===== src/rtl/traffic_conflict_monitor.sv =====
// rtl/traffic_conflict_monitor.sv - lamp-code safety checker with latched fault and flashing-red override
module traffic_conflict_monitor #(
    parameter int STARTUP_CYC = 4,
    parameter int YEL_MIN     = 1,
    parameter int FLASH_HALF  = 4
) (
    input  logic       clk,
    input  logic       rst,
    input  logic [2:0] north_in,
    input  logic [2:0] east_in,
    input  logic [2:0] south_in,
    input  logic [2:0] west_in,
    input  logic       clear,
    output logic [2:0] north_out,
    output logic [2:0] east_out,
    output logic [2:0] south_out,
    output logic [2:0] west_out,
    output logic       fault,
    output logic [2:0] fault_code,
    output logic [1:0] fault_dir
);
    localparam logic [2:0] RED  = 3'b001;
    localparam logic [2:0] GRN  = 3'b010;
    localparam logic [2:0] YEL  = 3'b100;
    localparam logic [2:0] DARK = 3'b000;
    localparam int SW = (STARTUP_CYC > 1) ? $clog2(STARTUP_CYC) : 1;
    localparam int YW = $clog2(YEL_MIN + 1);
    localparam int FW = $clog2(2 * FLASH_HALF);

    typedef enum logic [1:0] {
        ST_STARTUP,
        ST_MONITOR,
        ST_FAULT
    } state_t;

    state_t              state_q, state_d;
    logic [SW-1:0]       scnt_q, scnt_d;
    logic [FW-1:0]       fcnt_q, fcnt_d;
    logic [3:0][2:0]     s1_q, s1_d;
    logic [3:0][2:0]     prev_q, prev_d;
    logic [3:0][2:0]     out_q, out_d;
    logic [3:0][YW-1:0]  ycnt_q, ycnt_d;
    logic                fault_q, fault_d;
    logic [2:0]          code_q, code_d;
    logic [1:0]          dir_q, dir_d;

    logic [3:0]          bad, nonred, skip_y, y2g, short_y;
    logic [2:0]          det_code;
    logic [1:0]          det_dir;

    function automatic logic [1:0] first_set(input logic [3:0] v);
        logic [1:0] idx;
        idx = 2'd0;
        for (int i = 3; i >= 0; i--) begin
            if (v[i]) idx = 2'(i);
        end
        return idx;
    endfunction

    // Index 0 is north, matching the fault_dir encoding.
    always_comb begin
        s1_d   = {west_in, south_in, east_in, north_in};
        prev_d = s1_q;
        for (int i = 0; i < 4; i++) begin
            if (s1_q[i] == YEL)
                ycnt_d[i] = (ycnt_q[i] == YW'(YEL_MIN)) ? ycnt_q[i] : ycnt_q[i] + YW'(1);
            else
                ycnt_d[i] = '0;
        end
    end

    always_comb begin
        for (int i = 0; i < 4; i++) begin
            bad[i]     = !(s1_q[i] == RED || s1_q[i] == GRN || s1_q[i] == YEL);
            nonred[i]  = (s1_q[i] != RED);
            skip_y[i]  = (prev_q[i] == GRN) && (s1_q[i] == RED);
            y2g[i]     = (prev_q[i] == YEL) && (s1_q[i] == GRN);
            short_y[i] = (prev_q[i] == YEL) && (s1_q[i] == RED) && (ycnt_q[i] < YW'(YEL_MIN));
        end
        det_code = 3'd0;
        det_dir  = 2'd0;
        // Evaluated from highest to lowest code so the lowest code overrides.
        if (|short_y) begin
            det_code = 3'd5;
            det_dir  = first_set(short_y);
        end
        if (|y2g) begin
            det_code = 3'd4;
            det_dir  = first_set(y2g);
        end
        if (|skip_y) begin
            det_code = 3'd3;
            det_dir  = first_set(skip_y);
        end
        if ($countones(nonred) > 1) begin
            det_code = 3'd2;
            det_dir  = first_set(nonred);
        end
        if (|bad) begin
            det_code = 3'd1;
            det_dir  = first_set(bad);
        end
    end

    always_comb begin
        state_d = state_q;
        scnt_d  = scnt_q;
        fcnt_d  = fcnt_q;
        out_d   = {4{RED}};
        fault_d = fault_q;
        code_d  = code_q;
        dir_d   = dir_q;
        case (state_q)
            ST_STARTUP: begin
                if (scnt_q == SW'(STARTUP_CYC - 1)) begin
                    state_d = ST_MONITOR;
                    scnt_d  = '0;
                end else begin
                    scnt_d = scnt_q + SW'(1);
                end
            end
            ST_MONITOR: begin
                if (det_code != 3'd0) begin
                    state_d = ST_FAULT;
                    fault_d = 1'b1;
                    code_d  = det_code;
                    dir_d   = det_dir;
                    fcnt_d  = '0;
                end else begin
                    out_d = s1_q;
                end
            end
            ST_FAULT: begin
                if (clear) begin
                    state_d = ST_STARTUP;
                    scnt_d  = '0;
                    fcnt_d  = '0;
                    fault_d = 1'b0;
                    code_d  = 3'd0;
                    dir_d   = 2'd0;
                end else begin
                    fcnt_d = (fcnt_q == FW'(2 * FLASH_HALF - 1)) ? '0 : fcnt_q + FW'(1);
                    out_d  = (fcnt_d < FW'(FLASH_HALF)) ? {4{RED}} : {4{DARK}};
                end
            end
            default: state_d = ST_STARTUP;
        endcase
    end

    always_ff @(posedge clk or posedge rst) begin
        if (rst) begin
            state_q <= ST_STARTUP;
            scnt_q  <= '0;
            fcnt_q  <= '0;
            s1_q    <= {4{RED}};
            prev_q  <= {4{RED}};
            out_q   <= {4{RED}};
            ycnt_q  <= '0;
            fault_q <= 1'b0;
            code_q  <= 3'd0;
            dir_q   <= 2'd0;
        end else begin
            state_q <= state_d;
            scnt_q  <= scnt_d;
            fcnt_q  <= fcnt_d;
            s1_q    <= s1_d;
            prev_q  <= prev_d;
            out_q   <= out_d;
            ycnt_q  <= ycnt_d;
            fault_q <= fault_d;
            code_q  <= code_d;
            dir_q   <= dir_d;
        end
    end

    assign north_out  = out_q[0];
    assign east_out   = out_q[1];
    assign south_out  = out_q[2];
    assign west_out   = out_q[3];
    assign fault      = fault_q;
    assign fault_code = code_q;
    assign fault_dir  = dir_q;

endmodule


===== config.mk =====
export PLATFORM = asap7
export DESIGN_NAME = traffic_conflict_monitor
export DESIGN_NICKNAME = d
export VERILOG_FILES = /design/src/rtl/traffic_conflict_monitor.sv
export SDC_FILE = /design/constraint.sdc
export NUM_CORES = 1
export LEC_CHECK = 0
export BUFFER_PORTS_ARGS = -buffer_cell BUFx2_ASAP7_75t_R
export CAP_MARGIN = 20
export CORE_UTILIZATION = 40
export CORNER = WC
export DETAILED_ROUTE_END_ITERATION = 6
export SETUP_SLACK_MARGIN = 30.0
export SKIP_LAST_GASP = 1
export SYNTH_ARGS = -nofsm -noshare
export SYNTH_HDL_FRONTEND = slang
export SYNTH_SLANG_ARGS = --single-unit

===== constraint.sdc =====
# times in ps, capacitances in fF
create_clock -name clk -period 580 [get_ports clk]
set_clock_uncertainty 5 [all_clocks]
set_input_delay 116 -clock clk [delete_from_list [all_inputs] [get_ports clk]]
set_output_delay 116 -clock clk [all_outputs]
set_load 5 [all_outputs]

===== asap7_excerpts/config.mk =====
# Some lines of asap7/config.mk
# A value set with ?= is a default, which the design's own settings replace.
export DONT_USE_CELLS          = *x1p*_ASAP7* *xp*_ASAP7*
export DONT_USE_CELLS          += SDF* ICG*
export IO_PLACER_H             ?= M4
export IO_PLACER_V             ?= M5
export PLACE_DENSITY ?= 0.60
export MIN_ROUTING_LAYER       ?= M2
export MIN_CLK_ROUTING_LAYER   ?= M4
export MAX_ROUTING_LAYER       ?= M7

===== asap7_excerpts/tech.lef =====
# Some lines of asap7/lef/asap7_tech_1x_201209.lef
LAYER M2
  TYPE ROUTING ;
  DIRECTION HORIZONTAL ;
  WIDTH 0.018 ;
  PITCH 0.045 0.036 ;
END M2
LAYER M3
  TYPE ROUTING ;
  DIRECTION VERTICAL ;
  PITCH 0.036 ;
  WIDTH 0.018 ;
END M3
LAYER M4
  TYPE ROUTING ;
  DIRECTION HORIZONTAL ;
  PITCH 0.048 ;
  WIDTH 0.024 ;
END M4
LAYER M5
  TYPE ROUTING ;
  DIRECTION VERTICAL ;
  PITCH 0.048 ;
  WIDTH 0.024 ;
END M5
LAYER M6
  TYPE ROUTING ;
  DIRECTION HORIZONTAL ;
  PITCH 0.064 ;
  WIDTH 0.032 ;
END M6
LAYER M7
  TYPE ROUTING ;
  DIRECTION VERTICAL ;
  PITCH 0.064 ;
  WIDTH 0.032 ;
  TYPE ROUTING ;
  DIRECTION VERTICAL ;
END M7
# Some lines of asap7/lef/asap7sc7p5t_28_R_1x_220121a.lef
SITE asap7sc7p5t
  CLASS CORE ;
  SIZE 0.054 BY 0.270 ;
END asap7sc7p5t

===== asap7_excerpts/setRC.tcl =====
# Some lines of asap7/setRC.tcl
# kohm/um and fF/um, for estimates until the routed wires are extracted.
set_layer_rc -layer M2 -resistance 4.62311E-02 -capacitance 1.84542E-01
set_layer_rc -layer M3 -resistance 3.63251E-02 -capacitance 1.53955E-01
set_layer_rc -layer M4 -resistance 2.03083E-02 -capacitance 1.89434E-01
set_layer_rc -layer M5 -resistance 1.93005E-02 -capacitance 1.71593E-01
set_layer_rc -layer M6 -resistance 1.18619E-02 -capacitance 1.76146E-01
set_layer_rc -layer M7 -resistance 1.25311E-02 -capacitance 1.47030E-01
set_wire_rc -signal -resistance 3.23151E-02 -capacitance 1.73323E-01
set_wire_rc -clock -resistance 5.13971E-02 -capacitance 1.44549E-01

===== asap7_excerpts/cells.lib =====
/* Excerpt of the cell library that the flow read, with its values unchanged. It holds, for a
   selection of cell families, the type with the most total area after synthesis (run 1). Some cells
   of the worst setup path after synthesis (run 1) are included. Delay tables are given for some
   arcs of that path. All files have the units and conditions of the first. Everything else is left
   out. */
/* asap7/lib/NLDM/asap7sc7p5t_INVBUF_RVT_SS_nldm_220122.lib.gz */
library (asap7sc7p5t_INVBUF_RVT_SS_nldm_211120) {
  delay_model : table_lookup;
  capacitive_load_unit (1,ff);
  leakage_power_unit : "1pW";
  time_unit : "1ps";
  voltage_unit : "1V";
  nom_temperature : 100;
  nom_voltage : 0.63;
  operating_conditions (PVT_0P63V_100C) {
    process : 1;
    temperature : 100;
    voltage : 0.63;
  }
  lu_table_template (delay_template_7x7_x1) {
    variable_1 : input_net_transition;
    variable_2 : total_output_net_capacitance;
  }
  cell (BUFx6f_ASAP7_75t_R) {
    area : 0.1458;
    pin (Y) {
      direction : output;
      function : "A";
      timing () {
        related_pin : "A";
        timing_sense : positive_unate;
        timing_type : combinational;
        cell_rise (delay_template_7x7_x1) {
          index_1 ("5, 10, 20, 40, 80, 160, 320");
          index_2 ("2.88, 5.76, 11.52, 23.04, 46.08, 92.16, 184.32");
          values ( \
            "20.5335, 24.3213, 31.0418, 43.7513, 68.6791, 118.332, 217.476", \
            "22.4354, 26.2877, 32.9521, 45.683, 70.6435, 120.283, 219.439", \
            "26.0903, 29.8465, 36.5101, 49.2132, 74.2049, 123.891, 223.056", \
            "32.6793, 36.4116, 43.1712, 55.8653, 80.8319, 130.511, 229.672", \
            "41.9632, 45.89, 52.7456, 65.4894, 90.5078, 140.126, 239.295", \
            "55.0518, 59.2984, 66.3618, 79.146, 104.113, 153.693, 252.871", \
            "72.2747, 77.3622, 84.9622, 97.9026, 122.668, 172.183, 271.924" \
          );
        }
      }
    }
    pin (A) {
      direction : input;
      capacitance : 1.11924;
    }
  }
  cell (INVx1_ASAP7_75t_R) {
    area : 0.04374;
    leakage_power () {
      value : 707.158;
    }
    pin (Y) {
      direction : output;
      function : "!A";
    }
    pin (A) {
      direction : input;
      capacitance : 0.578766;
    }
  }
}
/* asap7/lib/NLDM/asap7sc7p5t_SEQ_RVT_SS_nldm_220123.lib */
library (asap7sc7p5t_SEQ_RVT_SS_nldm_220123) {
  cell (DFFASRHQNx1_ASAP7_75t_R) {
    area : 0.37908;
    leakage_power () {
      value : 4004.39;
    }
    pin (QN) {
      direction : output;
      function : "IQN";
    }
    pin (CLK) {
      direction : input;
      capacitance : 0.433982;
    }
    pin (D) {
      direction : input;
      capacitance : 0.527811;
    }
    pin (RESETN) {
      direction : input;
      capacitance : 0.704025;
    }
    pin (SETN) {
      direction : input;
      capacitance : 1.02641;
    }
    ff (IQN,IQNN) {
      clear : "!SETN";
      clocked_on : "CLK";
      next_state : "!D";
      preset : "!RESETN";
    }
  }
}
/* asap7/lib/NLDM/asap7sc7p5t_SIMPLE_RVT_SS_nldm_211120.lib.gz */
library (asap7sc7p5t_SIMPLE_RVT_SS_nldm_211120) {
  lu_table_template (delay_template_7x7_x1) {
    variable_1 : input_net_transition;
    variable_2 : total_output_net_capacitance;
  }
  cell (AND2x2_ASAP7_75t_R) {
    area : 0.08748;
    leakage_power () {
      value : 2258.46;
    }
    pin (Y) {
      direction : output;
      function : "(A * B)";
    }
    pin (A) {
      direction : input;
      capacitance : 0.447496;
    }
    pin (B) {
      direction : input;
      capacitance : 0.490388;
    }
  }
  cell (AND3x1_ASAP7_75t_R) {
    area : 0.08748;
    pin (Y) {
      direction : output;
      function : "(A * B * C)";
      timing () {
        related_pin : "C";
        timing_sense : positive_unate;
        timing_type : combinational;
        cell_rise (delay_template_7x7_x1) {
          index_1 ("5, 10, 20, 40, 80, 160, 320");
          index_2 ("0.72, 1.44, 2.88, 5.76, 11.52, 23.04, 46.08");
          values ( \
            "34.1671, 40.0659, 50.325, 69.287, 106.292, 179.949, 327.05", \
            "35.3801, 41.2775, 51.5243, 70.4893, 107.495, 181.143, 328.236", \
            "37.4584, 43.3285, 53.571, 72.5493, 109.565, 183.218, 330.315", \
            "41.2338, 47.1267, 57.3482, 76.3289, 113.352, 187.009, 334.128", \
            "47.3412, 53.3992, 63.8947, 83.0765, 120.132, 193.68, 340.797", \
            "56.6691, 63.0106, 73.7099, 93.0475, 130.483, 204.179, 351.303", \
            "70.0145, 76.8904, 88.2058, 107.824, 145.312, 219.354, 366.719" \
          );
        }
      }
    }
    pin (A) {
      direction : input;
      capacitance : 0.548668;
    }
    pin (B) {
      direction : input;
      capacitance : 0.511133;
    }
    pin (C) {
      direction : input;
      capacitance : 0.510343;
    }
  }
  cell (NAND2x1_ASAP7_75t_R) {
    area : 0.08748;
    leakage_power () {
      value : 1019.9;
    }
    pin (Y) {
      direction : output;
      function : "(!A) + (!B)";
    }
    pin (A) {
      direction : input;
      capacitance : 0.924899;
    }
    pin (B) {
      direction : input;
      capacitance : 0.924444;
    }
  }
}

==> Use of the excerpt's cells after synthesis (run 1) <==
{ "synth_cells_by_type": {"columns": ["cell_type", "n", "total_area_um2"], "rows": [
  ["DFFASRHQNx1", 53, 20.091],
  ["INVx1", 47, 2.056],
  ["NAND2x1", 18, 1.575],
  ["AND2x2", 16, 1.400],
  ["AND3x1", 15, 1.312],
  ["BUFx6f", 5, 0.729],
  ["types not in the excerpt (29)", 100, 10.600],
  ["all cells", 254, 37.762]
]} }

==> Worst setup path after synthesis (run 1), arc by arc <==
OpenSTA, ideal clock, no wires.
{ "synth_launch": {"path_type": "register to register", "launch_clock_arrival_ps": 0.0} }
{ "synth_path_arcs": {"columns": ["cell_type", "pins", "edge_in_out", "in_slew_ps", "load_fF", "cell_delay_ps"], "rows": [
  ["DFFASRHQNx1", "CLK to QN", "rise to fall", 0.0, 5.00, 117.2],
  ["INVx3", "A to Y", "fall to rise", 79.9, 1.46, 21.8],
  ["AND3x1", "C to Y", "rise to rise", 27.3, 1.12, 42.1],
  ["BUFx6f", "A to Y", "rise to rise", 27.1, 5.23, 31.5],
  ["OA211x2", "C to Y", "rise to rise", 19.0, 1.92, 44.9],
  ["OA211x2", "A2 to Y", "rise to rise", 26.6, 1.45, 43.7],
  ["AND5x1", "C to Y", "rise to rise", 22.6, 2.07, 69.2],
  ["BUFx6f", "A to Y", "rise to rise", 45.1, 5.63, 37.5],
  ["BUFx6f", "A to Y", "rise to rise", 20.5, 6.48, 30.8],
  ["AND2x2", "B to Y", "rise to rise", 21.6, 0.53, 29.8]
]} }
{ "synth_path_end": {"arrival_ps": 468.5, "required_ps": 541.1, "path_slack_ps": 72.6} }

==> out/qor.csv, run 1 <==
metric,value,unit
Worst R2R End,state_q[0],
share of cells above drive strength 1,32.2,%
status,completed,
worst relative slew slack,35.1,%
Slowest cell on crit path,DFFASRHQNx1,
"most common cell after layout, fill and taps aside",BUFx2,
count of final setup violators,0,
Post-Route WL,639,µm
Worst Path Arrival,592,ps
ys async rst share,100,%
Die Y,11.7,µm
final instance area,46.8,µm²
critical path launch point type,flop,
CTS tree,built,
period utilisation layout,91.7,%
critical path class,reg -> reg,
Rows,35,
1st-pass router iterations,2,
Clock Latency Late Sink,89,ps
Slew @ Worst Pin,208,ps
Hold Fails Final Rpt,0,
crit path capture,state_q[0],
Final #Nets,381,
post-synthesis average cell area,0.149,µm²
die width,11.7,µm
R2R setup slack,48,ps
drt via density,5.81,
htree depth,2,
Die ar.,137,µm²
DP HPWL,482,µm
CP endpoint kind,flop,
dpl cell area,44.1,µm²
CP Data Required Time,640,ps
via count,2540,
"FF+latch count, synth",53,
worst vdd ir,1.74,mV
gr ovfl total,0,
Max-Cap Viols,0,
n_diodes,0,
clock sinks,53,
all-layer global routing usage,5.96,%
WL/cell,1.46,µm
CP max FO,9,
setup TNS,0,ps
sequential-to-total area share from yosys stat,53.2,%
YS warnings,1,
most frequent cells in the layout,"BUFx2, DFFASRHQNx1, TIEHIx1, INVx1, NAND2x1",
RSZ-0062 raised after global routing,false,
pin count of the biggest net entering global routing,44,
Worst path most repeated cell,OA211x2,
synthesized area,37.8,µm²
Post-synth top flop,DFFASRHQNx1,
post-synthesis cell count,254,
Root Driver,BUFx2,
routability congestion estimate,0.532,
clock slew at reported path FFs,79,ps
CP cell instances,INVx3 -> AND3x1 -> OA211x2 -> OA211x2 -> AND5x2 -> BUFx2 -> OR2x2,
first-pass GRT wire length,1080,µm
post-route ant nets,0,
max incr delay on CP,120,ps
Starting Density,41.3,%
I/O Buffers,32,
RR Startpoint,prev_d[6],
r2r worst-path depth,7,
area grow syn2layout,23.9,%
Min-Delay Path Class,in -> reg,
Final Max Tran Viols,0,
drt drc,0,
Power per Cell Area,4230,nW/µm²
fmax,1880,MHz
CTS Buf Count,5,
Unique masters post-synth,35,
Final Critical Period,532,ps
initial drt markers,75,
core area,91.3,µm²
vias in the first global route,2419,
Pleak,444,nW
CP Launch Point,prev_d[6],
# IOs,33,
Bufs on Longest Clock Path,2,
registers in the layout, indices dropped and copies added (netlist names):
signal and flops:
prev_d 12, prev_q 12, ycnt_q 4, east_out 3, fault_code 3, fcnt_q 3
north_out 3, south_out 3, west_out 3, fault_dir 2, scnt_q 2, state_q 2
fault 1
per-stage QoR:
stage | utilization, % | setup WS [ps] | total power, mW | hold slack (ps) | instances
finish | 51.2 | 47.9 | 0.198 | 20.4 | 437
global route | 51.2 | 31.6 | 0.207 | 14.9 | 437
CTS | 50.3 | 47.5 | 0.198 | 2.07 | 425
detailed placement | 48.3 | 27.3 | 0.155 | 78.6 | 409
global placement | 48.3 | 32.7 | 0.154 | 78.2 | 409
floorplan | - | 72.6 | 0.144 | 74.0 | 306
layout make-up:
cell class                 instances  area, µm²
inverter                          53       2.48
sequential                        53       20.1
fill                             538       44.6
tap                               70       2.04
clock buffer                       6      0.539
tie                               53       2.32
multi-input combinational        139       14.4
timing repair buffer              61       4.67
clock inverter                     2      0.219
kinds of logic after synthesis:
family / share of synthesized area (%)
AOI/OAI and AO/OA: 16.6
xor gates and xnor gates: 0.849
adders and majority gates: 0.695
buffers and inverters: 9.07
DFF: 53.2
other: 0.116
and+or+nand+nor: 19.4
report_power, final:
group | leakage (nW) | switching (mW) | internal (mW) | total [mW]
Combinational | 310 | 0.0360 | 0.0297 | 0.0661
Clock | 11.9 | 0.0283 | 0.0138 | 0.0421
Sequential | 122 | 0.0107 | 0.0790 | 0.0898
Total | 444 | 0.0750 | 0.122 | 0.198
routing by layer:
| layer | wire length [µm] | global-route usage (%) |
|---|---|---|
| M7 | 0 | 0 |
| M6 | 0 | 0 |
| M5 | 18 | 1.64 |
| M4 | 40 | 2.03 |
| M3 | 321 | 12.2 |
| M2 | 259 | 13.2 |
worst min-delay path by stage:
stage | end | cells past startpoint | from | slack, ps
after floorplan | fault_code[1] | 1 | fault_code[1] | 74
after global placement | fault_dir[1] | 1 | fault_dir[1] | 78
after detailed placement | fault_code[1] | 1 | fault_code[1] | 79
after CTS | prev_d[0] | 1 | north_in[0] | 2
after global routing | state_q[1] | 2 | clear | 15
final | state_q[1] | 2 | clear | 20
synthesized netlist by cell type, types with 5 or more instances:
| cell | n | share of area, % |
|---|---|---|
| OAI21x1 | 5 | 1.5 |
| BUFx6f | 5 | 1.9 |
| OR4x1 | 5 | 1.4 |
| DFFASRHQNx1 | 53 | 53 |
| OR3x1 | 6 | 1.4 |
| AND4x1 | 6 | 1.6 |
| AND2x2 | 16 | 3.7 |
| OA21x2 | 6 | 1.6 |
| NAND2x1 | 18 | 4.2 |
| AOI21x1 | 9 | 2.8 |
| AND3x1 | 15 | 3.5 |
| AO21x1 | 15 | 3.5 |
| INVx1 | 47 | 5.4 |
| OA211x2 | 5 | 1.5 |
worst max-delay path, delay by kind of cell, from the launching register on:
kind	cells	cell delay (ps)
and+or+nand+nor	3	193
DFF	1	120
AOI/OAI and AO/OA	2	114
buffers and inverters	2	75
timing repair:
item,in CTS,in global routing
hold buffers,0,12
setup endpoints to repair,15,0
gates resized for setup,3,0
setup buffers,8,0
hold endpoints to repair,0,12
(Power assumes the default switching activity.)
==> run 2: changes to the inputs <==
MAX_ROUTING_LAYER = M5   (was not set)
==> run 2 against run 1 <==
- non-clock buffer count down 1
- combinational power fell by 1%
- power down 2.8%
- global-route usage grew 1.8 points
- worst hold slack better by 3.0 ps
- sequential power barely moved
- wire length is 0.63% higher
- largest cell class unchanged
- sequential cell count stayed put
- setup slack improved by 0.91 ps
- highest routed layer unchanged
- critical path type unchanged
==> out/qor.csv, run 2 (synthesized netlist as in run 1, its figures left out) <==
metric,value,unit,change
n_diodes,0,,unchanged
Post-Route WL,643,µm,+0.63%
Final Critical Period,531,ps,-0.912 ps
clock slew at reported path FFs,76,ps,-2 ps
Root Driver,BUFx2,,
Pleak,439,nW,-1.2%
Final #Nets,380,,-0.26%
CTS tree,built,,
Die Y,11.7,µm,unchanged
pin count of the biggest net entering global routing,44,,unchanged
Clk network pwr share,19.3,%,-2.0 points
I/O Buffers,32,,unchanged
clock sinks,53,,unchanged
fmax,1880,MHz,+0.17%
RSZ-0062 raised after global routing,false,,
placed cell count,409,,unchanged
1st-pass router iterations,2,,unchanged
gr ovfl total,0,,unchanged
Die ar.,137,µm²,unchanged
period utilisation layout,91.6,%,-0.16 points
final instance area,46.5,µm²,-0.59%
final cell count without fillers,436,,-0.23%
worst relative slew slack,35.1,%,+0.044 points
setup TNS,0,ps,unchanged
CP Launch Point,prev_d[5],,
Bufs on Longest Clock Path,2,,unchanged
Logic pwr share,34.0,%,+0.6 points
Rows,35,,unchanged
# IOs,33,,unchanged
initial drt markers,57,,-24%
CP endpoint kind,flop,,
CTS Buf Count,5,,unchanged
critical path class,reg -> reg,,
CP max FO,9,,unchanged
Worst Path Arrival,588,ps,-4 ps
CP Data Required Time,637,ps,-3 ps
vias in the first global route,2432,,+0.54%
drt drc,0,,unchanged
crit path capture,north_out[2],,
RR Startpoint,prev_d[5],,
Max-Cap Viols,0,,unchanged
Min-Delay Path Class,in -> reg,,
status,completed,,
R2R setup slack,49,ps,about the same
"most common cell after layout, fill and taps aside",BUFx2,,
WL/cell,1.47,µm,+0.86%
Power per Cell Area,4140,nW/µm²,-2.2%
Final Core Density,50.9,%,-0.30 points
Filler cells,519,,-3.5%
Starting Density,41.3,%,unchanged
core area,91.3,µm²,unchanged
htree depth,2,,unchanged
Slew @ Worst Pin,208,ps,-0.140 ps
CP cell instances,AND2x2 -> AND5x1 -> AOI21x1 -> AND4x1 -> AND5x2 -> BUFx3 -> AND2x2,,
post-route ant nets,0,,unchanged
share of cells above drive strength 1,32.0,%,-0.19 points
routability congestion estimate,0.596,,+12%
first-pass GRT wire length,1070,µm,-0.65%
all-layer global routing usage,7.73,%,+1.8 points
die width,11.7,µm,unchanged
Worst R2R End,north_out[2],,
Worst path most repeated cell,AND2x2,,
Clock Latency Late Sink,89,ps,about the same
Int Power,118,µW,-3.3%
r2r worst-path depth,7,,unchanged
critical path launch point type,flop,,
worst vdd ir,1.35,mV,-22%
max incr delay on CP,136,ps,+16 ps
Final Max Tran Viols,0,,unchanged
count of final setup violators,0,,unchanged
most frequent cells in the layout,"BUFx2, DFFASRHQNx1, TIEHIx1, INVx1, NAND2x1",,
Slowest cell on crit path,DFFASRHQNx1,,
Flop pwr share,46.7,%,+1.3 points
Hold Fails Final Rpt,0,,unchanged
DP HPWL,481,µm,-0.17%
drt via density,5.81,,about the same
area grow syn2layout,23.2,%,
dpl cell area,44.1,µm²,unchanged
sw frac,38.2,%,+0.33 points
via count,2534,,-0.24%
Switching Power,73.5,µW,-2.0%
[run 2: what timing repair did]
item                       in CTS  in global routing
hold buffers                    0                 12
setup buffers                   7                  0
resized for setup               3                  1
setup endpoints to repair      15                  2
hold endpoints to repair        0                 12
[run 2: layout make-up]
| type | count | area, µm² | share of cell area [%] |
|---|---|---|---|
| timing repair buffer | 60 | 4.53 | 9.75 |
| sequential | 53 | 20.1 | 43.2 |
| tie | 53 | 2.32 | 4.98 |
| tap | 70 | 2.04 | 4.39 |
| inverter | 53 | 2.48 | 5.33 |
| clock buffer | 6 | 0.437 | 0.940 |
| clock inverter | 2 | 0.175 | 0.376 |
| multi-input combinational | 139 | 14.4 | 31.0 |
[run 2: worst max-delay path: cells and delay by family (launching register included)]
kind                   cells  cell delay, ps
buffers and inverters      1              53
AO/OA/AOI/OAI              1              29
AND/OR/NAND/NOR            5             279
flip-flops                 1             136
[run 2: per-layer routing]
metal  up-vias  share of wire (%)  wire length [µm]  GRT usage (%)
M1        1010                  -                 -              -
M2        1412                 41               263           14.0
M3          92                 50               320           11.9
M4          20                6.5                42           1.44
M5           0                2.6                17           1.61
M6           0                  0                 0              -
M7           -                  0                 0              -
[run 2: stage by stage]
step	power, mW	worst slack, ps	hold WS, ps
4_1_cts	0.193	44.0	3.34
3_3_place_gp	0.154	32.8	78.2
5_1_grt	0.201	33.2	16.5
3_5_place_dp	0.155	26.2	78.7
2_1_floorplan	0.144	72.6	74.0
6_report	0.192	48.8	23.4
[run 2: power groups by stage]
stage | logic [mW] | clock network, mW | registers [mW]
finish | 0.0654 | 0.0371 | 0.0899
CTS | 0.0647 | 0.0378 | 0.0900
global placement | 0.0620 | 0 | 0.0924
detailed placement | 0.0626 | 0 | 0.0924
global route | 0.0695 | 0.0401 | 0.0912
floorplan | 0.0554 | 0 | 0.0888
[run 2: how the worst min path moves through the flow]
stage / slack (ps) / cells after the start / startpoint / end
final: 23 / 2 / clear / state_q[1]
after global routing: 17 / 2 / clear / state_q[1]
after CTS: 3 / 1 / north_in[0] / prev_d[0]
after detailed placement: 79 / 1 / fault / fault
after global placement: 78 / 1 / fault_dir[1] / fault_dir[1]
after floorplan: 74 / 1 / fault_code[1] / fault_code[1]
==> run 3: changes to the inputs <==
==> constraint.sdc (replaced) <==
# times in ps, capacitances in fF
create_clock -name clk -period 580 [get_ports clk]
set_clock_uncertainty 5 [all_clocks]
set_input_delay 29 -clock clk [delete_from_list [all_inputs] [get_ports clk]]
set_output_delay 29 -clock clk [all_outputs]
set_load 5 [all_outputs]
==> run 3 against run 2 <==
- utilization grew 3.3 points
- global-route usage rose by 0.47 points
- critical path depth increased by 2
- non-clock buffer count grew 41
- wire length grew 4.7%
- setup slack lost 3.9 ps
- cell count up 9.4%
- via count up 5.9%
- register-to-register slack got worse by 4 ps
- sequential power about the same
- worst hold slack got worse by 12 ps
- fmax decreased by 0.72%
- largest cell class unchanged
==> out/qor.csv, run 3 (synthesized netlist as in run 1, its figures left out) <==
metric,value,unit,change
Starting Density,41.3,%,unchanged
worst vdd ir,1.51,mV,+11%
period utilisation layout,92.3,%,+0.67 points
Worst Path Arrival,594,ps,+5 ps
CTS tree,built,,
n_diodes,0,,unchanged
Final Critical Period,535,ps,+3.87 ps
Hold Fails Final Rpt,0,,unchanged
Final Power,197,µW,+2.4%
Worst path most repeated cell,BUFx2,,
post-route ant nets,0,,unchanged
routability congestion estimate,0.596,,unchanged
Rows,35,,unchanged
Pleak,478,nW,+8.9%
CP endpoint kind,flop,,
all-layer global routing usage,8.20,%,+0.47 points
most frequent cells in the layout,"BUFx2, DFFASRHQNx1, TIEHIx1, INVx1, NAND2x1",,
Bufs on Longest Clock Path,2,,unchanged
final instance area,49.5,µm²,+6.4%
Power per Cell Area,3980,nW/µm²,-3.8%
clock sinks,53,,unchanged
area grow syn2layout,31.1,%,
Slew @ Worst Pin,207,ps,-0.729 ps
Crit path max-delay family,simple AND/OR/NAND/NOR gates,,
Max-Cap Viols,0,,unchanged
critical path class,reg -> reg,,
clock slew at reported path FFs,74,ps,-2 ps
critical path launch point type,flop,,
drt drc,0,,unchanged
Die ar.,137,µm²,unchanged
htree depth,2,,unchanged
CP max FO,9,,unchanged
count of final setup violators,0,,unchanged
Slowest cell on crit path,DFFASRHQNx1,,
initial drt markers,50,,-12%
gr ovfl total,0,,unchanged
drt via density,5.63,,-3.2%
I/O Buffers,32,,unchanged
CP Data Required Time,639,ps,+2 ps
fmax,1870,MHz,-0.72%
die width,11.7,µm,unchanged
Final Max Tran Viols,0,,unchanged
Flop pwr share,45.7,%,-1.0 points
Post-Route WL,673,µm,+4.7%
Switching Power,74.7,µW,+1.6%
Final #Nets,421,,+11%
Logic pwr share,35.5,%,+1.5 points
CP cell instances,BUFx2 -> INVx2 -> OR4x1 -> OA21x2 -> OA211x2 -> AND5x2 -> OR2x2 -> OAI21x1 -> BUFx2,,
CP Buf/Inv Count,3,,+2
pin count of the biggest net entering global routing,44,,unchanged
max incr delay on CP,123,ps,-13 ps
# IOs,33,,unchanged
"most common cell after layout, fill and taps aside",BUFx2,,
RSZ-0062 raised after global routing,false,,
worst relative slew slack,35.4,%,+0.23 points
core area,91.3,µm²,unchanged
Min-Delay Path Class,in -> reg,,
Root Driver,BUFx2,,
R2R setup slack,45,ps,-4 ps
via count,2684,,+5.9%
hold_ws,11.0,ps,-12.4 ps
Clk network pwr share,18.9,%,-0.4 points
setup TNS,0,ps,unchanged
vias in the first global route,2644,,+8.7%
Die Y,11.7,µm,unchanged
first-pass GRT wire length,1140,µm,+6.2%
status,completed,,
share of cells above drive strength 1,38.8,%,+6.9 points
WL/cell,1.41,µm,-4.3%
dpl cell area,44.1,µm²,unchanged
sw frac,37.9,%,-0.28 points
Int Power,122,µW,+2.8%
1st-pass router iterations,2,,unchanged
Clock Latency Late Sink,89,ps,about the same
CTS Buf Count,5,,unchanged
DP HPWL,481,µm,unchanged
==> run 3: metrics by stage <==
step | setup slack [ps] | util [%] | cells
finish | 44.9 | 54.2 | 477
global route | 31.1 | 54.2 | 477
CTS | 44.0 | 54.2 | 477
detailed placement | 26.2 | 48.3 | 409
global placement | 32.8 | 48.3 | 409
floorplan | 72.6 | - | 306
==> run 3: cell type report <==
cell class / count / area, µm²
Clock buffer: 6 / 0.437
Clock inverter: 2 / 0.175
Fill cell: 508 / 41.8
Inverter: 53 / 2.48
Multi-Input combinational cell: 139 / 14.4
Sequential cell: 53 / 20.1
Tap cell: 70 / 2.04
Tie cell: 53 / 2.32
Timing Repair Buffer: 101 / 7.52
==> run 3: power groups by stage <==
stage               Sequential, mW  Combinational [mW]  Clock [mW]
global placement            0.0924              0.0620           0
detailed placement          0.0924              0.0626           0
global route                0.0912              0.0740      0.0401
floorplan                   0.0888              0.0554           0
CTS                         0.0900              0.0700      0.0378
finish                      0.0899              0.0698      0.0372
==> run 3: per-layer routing <==
metal / routed length, µm / vias to the layer above / GRT usage, %
M4: 43 / 20 / 1.65
M3: 344 / 98 / 13.3
M7: 0 / - / -
M5: 17 / 0 / 1.64
M1: - / 1092 / -
M2: 268 / 1474 / 14.0
M6: 0 / 0 / -
==> run 3: worst paths after layout <==
path                               start            end  cells past startpoint
max in group asynchronous            rst      fcnt_q[2]                      5
hold / removal                     clear     state_q[1]                      5
setup / recovery               prev_d[7]     state_q[1]                      9
setup reg to reg               prev_d[7]     state_q[1]                      9
min in group asynchronous            rst    east_out[2]                      4
hold reg to reg            fault_code[1]  fault_code[1]                      1
==> run 3: worst reg2reg max path, stage delays in order, from the launching register on <==
cell	delay, ps
DFFASRHQNx1	123
BUFx2	46
INVx2	15
OR4x1	58
OA21x2	41
OA211x2	64
AND5x2	62
OR2x2	52
OAI21x1	13
BUFx2	31
==> run 3: timing repair <==
action / CTS / global route
endpoints found under the hold margin: 48 / 0
gates resized for setup: 3 / 1
hold buffers: 53 / 0
setup buffers: 7 / 0
setup endpoints to repair: 15 / 2
